File: src/rtl/jsoc_sys_info_if.sv
// rtl/jsoc_sys_info_if.sv - Avalon-MM style register bus for the system info block
interface jsoc_sys_info_if #(
    parameter int ADDR_WIDTH = 3
);
    logic [ADDR_WIDTH-1:0] address;
    logic                  read;
    logic                  write;
    logic [31:0]           writedata;
    logic [3:0]            byteenable;
    logic [31:0]           readdata;
    logic                  readdatavalid;

    modport master (
        output address, read, write, writedata, byteenable,
        input  readdata, readdatavalid
    );

    modport slave (
        input  address, read, write, writedata, byteenable,
        output readdata, readdatavalid
    );
endinterface

File: src/rtl/jsoc_sys_info.sv
// rtl/jsoc_sys_info.sv - system ID, build timestamp, uptime counter, scratch and control registers
module jsoc_sys_info #(
    parameter logic [31:0] SYSTEM_ID    = 32'd26,
    parameter logic [31:0] TIMESTAMP    = 32'd1718117590,
    parameter int          ADDR_WIDTH   = 3,
    parameter logic [31:0] SCRATCH_INIT = 32'h0,
    parameter logic [7:0]  VERSION      = 8'd2
) (
    input logic             clock,
    input logic             reset,
    jsoc_sys_info_if.slave  bus
);
    localparam logic [ADDR_WIDTH-1:0] A_ID        = ADDR_WIDTH'(0);
    localparam logic [ADDR_WIDTH-1:0] A_TIMESTAMP = ADDR_WIDTH'(1);
    localparam logic [ADDR_WIDTH-1:0] A_UPTIME_LO = ADDR_WIDTH'(2);
    localparam logic [ADDR_WIDTH-1:0] A_UPTIME_HI = ADDR_WIDTH'(3);
    localparam logic [ADDR_WIDTH-1:0] A_SCRATCH   = ADDR_WIDTH'(4);
    localparam logic [ADDR_WIDTH-1:0] A_CTRL      = ADDR_WIDTH'(5);
    localparam logic [ADDR_WIDTH-1:0] A_CAPS      = ADDR_WIDTH'(6);

    localparam logic [31:0] CAPS_WORD = {16'h0, 8'(ADDR_WIDTH), VERSION};

    logic [63:0] uptime;
    logic [31:0] uptime_hi_shadow;
    logic [31:0] scratch;
    logic        freeze;
    logic [31:0] readdata_q;
    logic        readdatavalid_q;

    logic [31:0] read_word;
    logic        wr_scratch;
    logic        wr_ctrl;
    logic        clear;

    // CTRL only has bits in byte 0, so only byteenable[0] qualifies its writes.
    always_comb begin
        wr_scratch = bus.write && (bus.address == A_SCRATCH);
        wr_ctrl    = bus.write && (bus.address == A_CTRL) && bus.byteenable[0];
        clear      = wr_ctrl && bus.writedata[0];
    end

    always_comb begin
        read_word = 32'h0;
        case (bus.address)
            A_ID:        read_word = SYSTEM_ID;
            A_TIMESTAMP: read_word = TIMESTAMP;
            A_UPTIME_LO: read_word = uptime[31:0];
            A_UPTIME_HI: read_word = uptime_hi_shadow;
            A_SCRATCH:   read_word = scratch;
            A_CTRL:      read_word = {30'h0, freeze, 1'b0};
            A_CAPS:      read_word = CAPS_WORD;
            default:     read_word = 32'h0;
        endcase
    end

    // Reads sample pre-edge state, so a same-cycle write or clear is seen only by later reads.
    always_ff @(posedge clock) begin
        if (reset) begin
            readdata_q       <= 32'h0;
            readdatavalid_q  <= 1'b0;
            uptime           <= 64'h0;
            uptime_hi_shadow <= 32'h0;
            scratch          <= SCRATCH_INIT;
            freeze           <= 1'b0;
        end else begin
            readdatavalid_q <= bus.read;
            if (bus.read) begin
                readdata_q <= read_word;
                if (bus.address == A_UPTIME_LO) begin
                    uptime_hi_shadow <= uptime[63:32];
                end
            end

            if (clear) begin
                uptime <= 64'h0;
            end else if (!freeze) begin
                uptime <= uptime + 64'd1;
            end

            for (int i = 0; i < 4; i++) begin
                if (wr_scratch && bus.byteenable[i]) begin
                    scratch[8*i +: 8] <= bus.writedata[8*i +: 8];
                end
            end

            if (wr_ctrl) begin
                freeze <= bus.writedata[1];
            end
        end
    end

    assign bus.readdata      = readdata_q;
    assign bus.readdatavalid = readdatavalid_q;
endmodule

File: src/flat_wrapper.sv
// flat-port wrapper written by rule: the top's interface ports become plain ports
module jsoc_sys_info_flat 
#(
    parameter logic [31:0] SYSTEM_ID    = 32'd26,
    parameter logic [31:0] TIMESTAMP    = 32'd1718117590,
    parameter int          ADDR_WIDTH   = 3,
    parameter logic [31:0] SCRATCH_INIT = 32'h0,
    parameter logic [7:0]  VERSION      = 8'd2
)
  (clock, reset, bus_address, bus_read, bus_write, bus_writedata, bus_byteenable, bus_readdata, bus_readdatavalid);
  jsoc_sys_info_if #(.ADDR_WIDTH(ADDR_WIDTH)) bus_i ();
  input logic clock;
  input logic reset;
  input wire logic [$bits(bus_i.address)-1:0] bus_address;
  input wire logic [$bits(bus_i.read)-1:0] bus_read;
  input wire logic [$bits(bus_i.write)-1:0] bus_write;
  input wire logic [$bits(bus_i.writedata)-1:0] bus_writedata;
  input wire logic [$bits(bus_i.byteenable)-1:0] bus_byteenable;
  output wire logic [$bits(bus_i.readdata)-1:0] bus_readdata;
  output wire logic [$bits(bus_i.readdatavalid)-1:0] bus_readdatavalid;
  assign bus_i.address = bus_address;
  assign bus_i.read = bus_read;
  assign bus_i.write = bus_write;
  assign bus_i.writedata = bus_writedata;
  assign bus_i.byteenable = bus_byteenable;
  assign bus_readdata = bus_i.readdata;
  assign bus_readdatavalid = bus_i.readdatavalid;
  jsoc_sys_info #(.SYSTEM_ID(SYSTEM_ID), .TIMESTAMP(TIMESTAMP), .ADDR_WIDTH(ADDR_WIDTH), .SCRATCH_INIT(SCRATCH_INIT), .VERSION(VERSION)) u_core (.clock(clock), .reset(reset), .bus(bus_i));
endmodule
File: config.mk
export PLATFORM = ihp-sg13g2
export DESIGN_NAME = jsoc_sys_info_flat
export DESIGN_NICKNAME = d
export VERILOG_FILES = /design/src/rtl/jsoc_sys_info_if.sv /design/src/rtl/jsoc_sys_info.sv /design/src/flat_wrapper.sv
export SDC_FILE = /design/constraint.sdc
export NUM_CORES = 1
export LEC_CHECK = 0
export BUFFER_PORTS_ARGS = -buffer_cell sg13g2_buf_1
export CORE_AREA = 25 25 185 188
export CTS_CLUSTER_SIZE = 4
export DETAILED_ROUTE_END_ITERATION = 8
export DIE_AREA = 0 0 210 213
export PLACE_DENSITY = 0.77
export SETUP_SLACK_MARGIN = 0.15
export SLEW_MARGIN = 10
export SYNTH_ARGS = -nofsm -noshare
export SYNTH_HDL_FRONTEND = slang
export SYNTH_SLANG_ARGS = --single-unit
export TNS_END_PERCENT = 30
File: constraint.sdc
create_clock -name clock -period 1.5 [get_ports clock]
set_input_delay 0.075 -clock clock [delete_from_list [all_inputs] [get_ports clock]]
set_output_delay 0.075 -clock clock [all_outputs]
set_load 0.02 [all_outputs]
==> summary.md <==
| Metric | Value |
|---|---|
| Outcome | `finished, violations left` |
| Failing checks | `fanout limit` |
| Worst-case clock buffer depth | `3` |
| Worst Path Arrival | `1.60 ns` |
| Largest net degree at the start of global routing | `17` |
| Final slew viol count | `0` |
| PortBufs | `75` |
| WL Metal2 | `16,500 µm` |
| Crit path capture type | `flop` |
| Worst-path maximum fanout | `6` |
| WL Metal4 | `736 µm` |
| Total power | `11.0 mW` |
| WHS | `0.0736 ns` |
| Netlist cell types | `32` |
| Least-Margin Pin Slew | `0.405 ns` |
| Post-Synthesis Cells | `878` |
| Core Area | `25,300 µm²` |
| Vias in the first global route | `7,375` |
| Drt wl/cell | `24.3 µm` |
| Share of the synthesized area in the top cell type | `53.7%` |
| DP Wirelength | `22,200 µm` |
| Max-Cap Viols | `0` |
| Num CTS Buffers | `49` |
| Synth Register Bits | `162` |
| Die Span X | `210 µm` |
| Peak Freq | `0.737 GHz` |
| Clk_skew | `0.00805 ns` |
| Worst setup path class | `flop to flop` |
| Crit path from | `u_core.uptime[14]` |
| Nets | `1,316` |
| R2R Path Start | `u_core.uptime[14]` |
| Root Buffer | `buf_8` |
| Reg clk slew, reported paths | `0.03 ns` |
| Worst Path Required | `1.74 ns` |
| Post-DRT Antenna Nets | `0` |
| Residual DRC count | `0` |
| Setup violations, final | `0` |
| First-pass GRT wire length | `48,200 µm` |
| Via density | `5.71` |
| Seq/Total Area, Yosys | `53.7%` |
| Die H | `213 µm` |
| CTS sink cnt | `162` |
| I/O pin cnt | `76` |
| DR iter-0 viols | `350` |
| Fill cells | `1,040` |
| Dominant cell type by area after synthesis | `dfrbpq_1` |
| Synthesized area | `14,800 µm²` |
| RSZ-0062 raised after global routing | `true` |
| Share of cells above drive strength 1 | `9.11%` |
| Overflow left after global routing | `0` |
| Cells after DPL | `1,169` |
| Critical path launch point type | `flop` |
| Die area | `44,700 µm²` |
| Antenna Cells | `0` |
| Fin crit period | `1.36 ns` |
| Global Route Usage Sum | `9.14%` |
| Area delta synth->final | `30.7%` |
| Yosys Warn Count | `1` |
| Pwr dens | `569 nW/µm²` |
| Hold_sp | `bus_read` |
| RePlAce Congestion | `0.516` |
| Setup TNS | `0 ns` |
| Final Hold Viols | `0` |
| Max-fanout violation count | `1` |
| Clk Latency, worst-skew pair | `0.37 ns` |
| Metal3 wire length | `13,600 µm` |
| First-pass DRT Iterations | `5` |
| Post-Syn Area per Cell | `16.8 µm²` |
| Lkg Pwr | `507 nW` |
| DRT Wirelength | `30,900 µm` |
| Slew Limit Headroom | `83.8%` |
| Final period utilization | `90.4%` |
| Non-Filler Instances | `1,273` |
| Initial core utilization | `58.4%` |
| Tapcell Cnt | `0` |
| Antenna violations before repair | `0` |
| Max H-tree Level | `5` |
| CTS tree | `done` |
| Worst Hold Class | `primary input to flop` |
| Vias | `7,264` |
| Synth area leaders | `dfrbpq_1 54%, nand2_1 7.4%, a21oi_1 6.6%, mux2_1 3.9%, nor2_1 3.7%` |
| IR drop worst, VDD | `0.0113 V` |
| Row count | `42` |
-- critical path, stage by stage, from the launching register on --
cell and delay, ns:
dfrbpq_1 0.18, nand4_1 0.18, nor4_2 0.19, buf_2 0.14, nand4_1 0.10, buf_4 0.11, buf_4 0.08, or3_1 0.17
a21oi_2 0.08
-- through the flow --
step	area [µm²]	utilization (%)	setup WS [ns]
2_1_floorplan	16000	-	0.164
3_3_place_gp	16900	66.9	0.0804
3_5_place_dp	16900	66.9	0.0652
4_1_cts	19100	75.5	0.131
5_1_grt	19300	76.4	0.0582
6_report	19300	76.4	0.144
-- cell type report --
cell class | count | area, µm² | area share, %
clock buffer | 49 | 1500 | 7.78
multi-input combinational | 630 | 6210 | 32.2
clock inverter | 2 | 10.9 | 0.0563
inverter | 14 | 76.2 | 0.394
sequential | 162 | 7950 | 41.1
timing repair buffer | 254 | 2390 | 12.4
tie | 162 | 1180 | 6.08
-- layout by cell type, fill, tap and decap left out, types with 3 or more instances in the layout --
cell type | Yosys | final
nand3_1 | 23 | 23
buf_16 | 1 | 16
buf_8 | 1 | 42
nand2b_1 | 4 | 4
nand4_1 | 26 | 26
nor4_2 | 2 | 5
mux2_1 | 32 | 32
dfrbpq_2 | 0 | 8
xnor2_1 | 12 | 12
nand2_1 | 151 | 149
nor3_1 | 22 | 19
and2_1 | 13 | 13
xor2_1 | 19 | 19
a21oi_1 | 108 | 107
buf_4 | 4 | 9
dlygate4sd3_1 | 0 | 33
a221oi_1 | 13 | 13
nor3_2 | 0 | 3
a22oi_1 | 17 | 17
inv_1 | 14 | 16
nor2b_1 | 22 | 22
o21ai_1 | 37 | 37
and4_1 | 4 | 3
buf_2 | 13 | 20
or3_1 | 25 | 25
buf_1 | 52 | 183
dfrbpq_1 | 162 | 154
a21oi_2 | 6 | 7
tiehi | 1 | 162
nor2_1 | 75 | 74
and3_1 | 11 | 10
-- cell families (layout without fill, tap and decap cells) --
group / Yosys count / count (layout) / share of synthesized area (%)
AOI/OAI and AO/OA: 182 / 182 / 12.1
xor gates and xnor gates: 31 / 31 / 3.04
buffers and inverters: 85 / 319 / 4.73
DFF: 162 / 162 / 53.7
muxes: 32 / 32 / 3.93
other: 1 / 162 / 0.0491
and+or+nand+nor: 385 / 385 / 22.5
-- registers in the layout, summed over array words and instances, names as in the netlist --
signal,cells
u_core.bus.readdata,32
u_core.bus.readdatavalid,1
u_core.uptime_hi_shadow,32
u_core.uptime,64
u_core.scratch,32
u_core.freeze,1
-- per-layer routing --
layer,vias to the layer above,track usage [%],share of wire (%)
Metal5,-,0,0.18
Metal3,161,14.4,44
Metal2,3312,23.1,54
Metal4,6,0.0294,2.4
Metal1,3785,-,-
-- final timing paths --
check | to | slack (ns) | depth (start not counted)
setup reg to reg | u_core.uptime[55] | 0.14 | 8
hold reg to reg | u_core.uptime_hi_shadow[29] | 0.30 | 2
hold / removal | u_core.bus.readdata[4] | 0.07 | 3
setup / recovery | u_core.uptime[55] | 0.14 | 8
-- synthesized netlist by cell type --
library cell	n
xnor2_1	12
nand4_1	26
a221oi_1	13
mux2_1	32
nor3_1	22
tiehi	1
or3_1	25
nand2b_2	1
inv_1	14
nand3_1	23
xor2_1	19
nor4_1	5
a21oi_2	6
nand2_1	151
nor2b_1	22
and4_1	4
buf_16	1
and2_1	13
and3_1	11
a21oi_1	108
buf_2	13
nor2_1	75
or2_1	1
dfrbpq_1	162
buf_8	1
buf_1	52
buf_4	4
nor4_2	2
o21ai_1	37
nand2b_1	4
a22oi_1	17
a21o_1	1
-- timing repair --
action / CTS / global route
endpoints found under the hold margin: 34 / 0
hold buffers: 33 / 0
pin swaps: 11 / 19
resized for setup: 12 / 28
gates cloned: 0 / 0
endpoints found under the setup margin: 34 / 44
setup buffers: 8 / 12
-- where the power goes --
group          internal, mW  switching, mW
combinational         0.180          0.281
sequential             5.93         0.0228
clock                  3.16           1.42
total                  9.27           1.73
(Power assumes the default switching activity.)
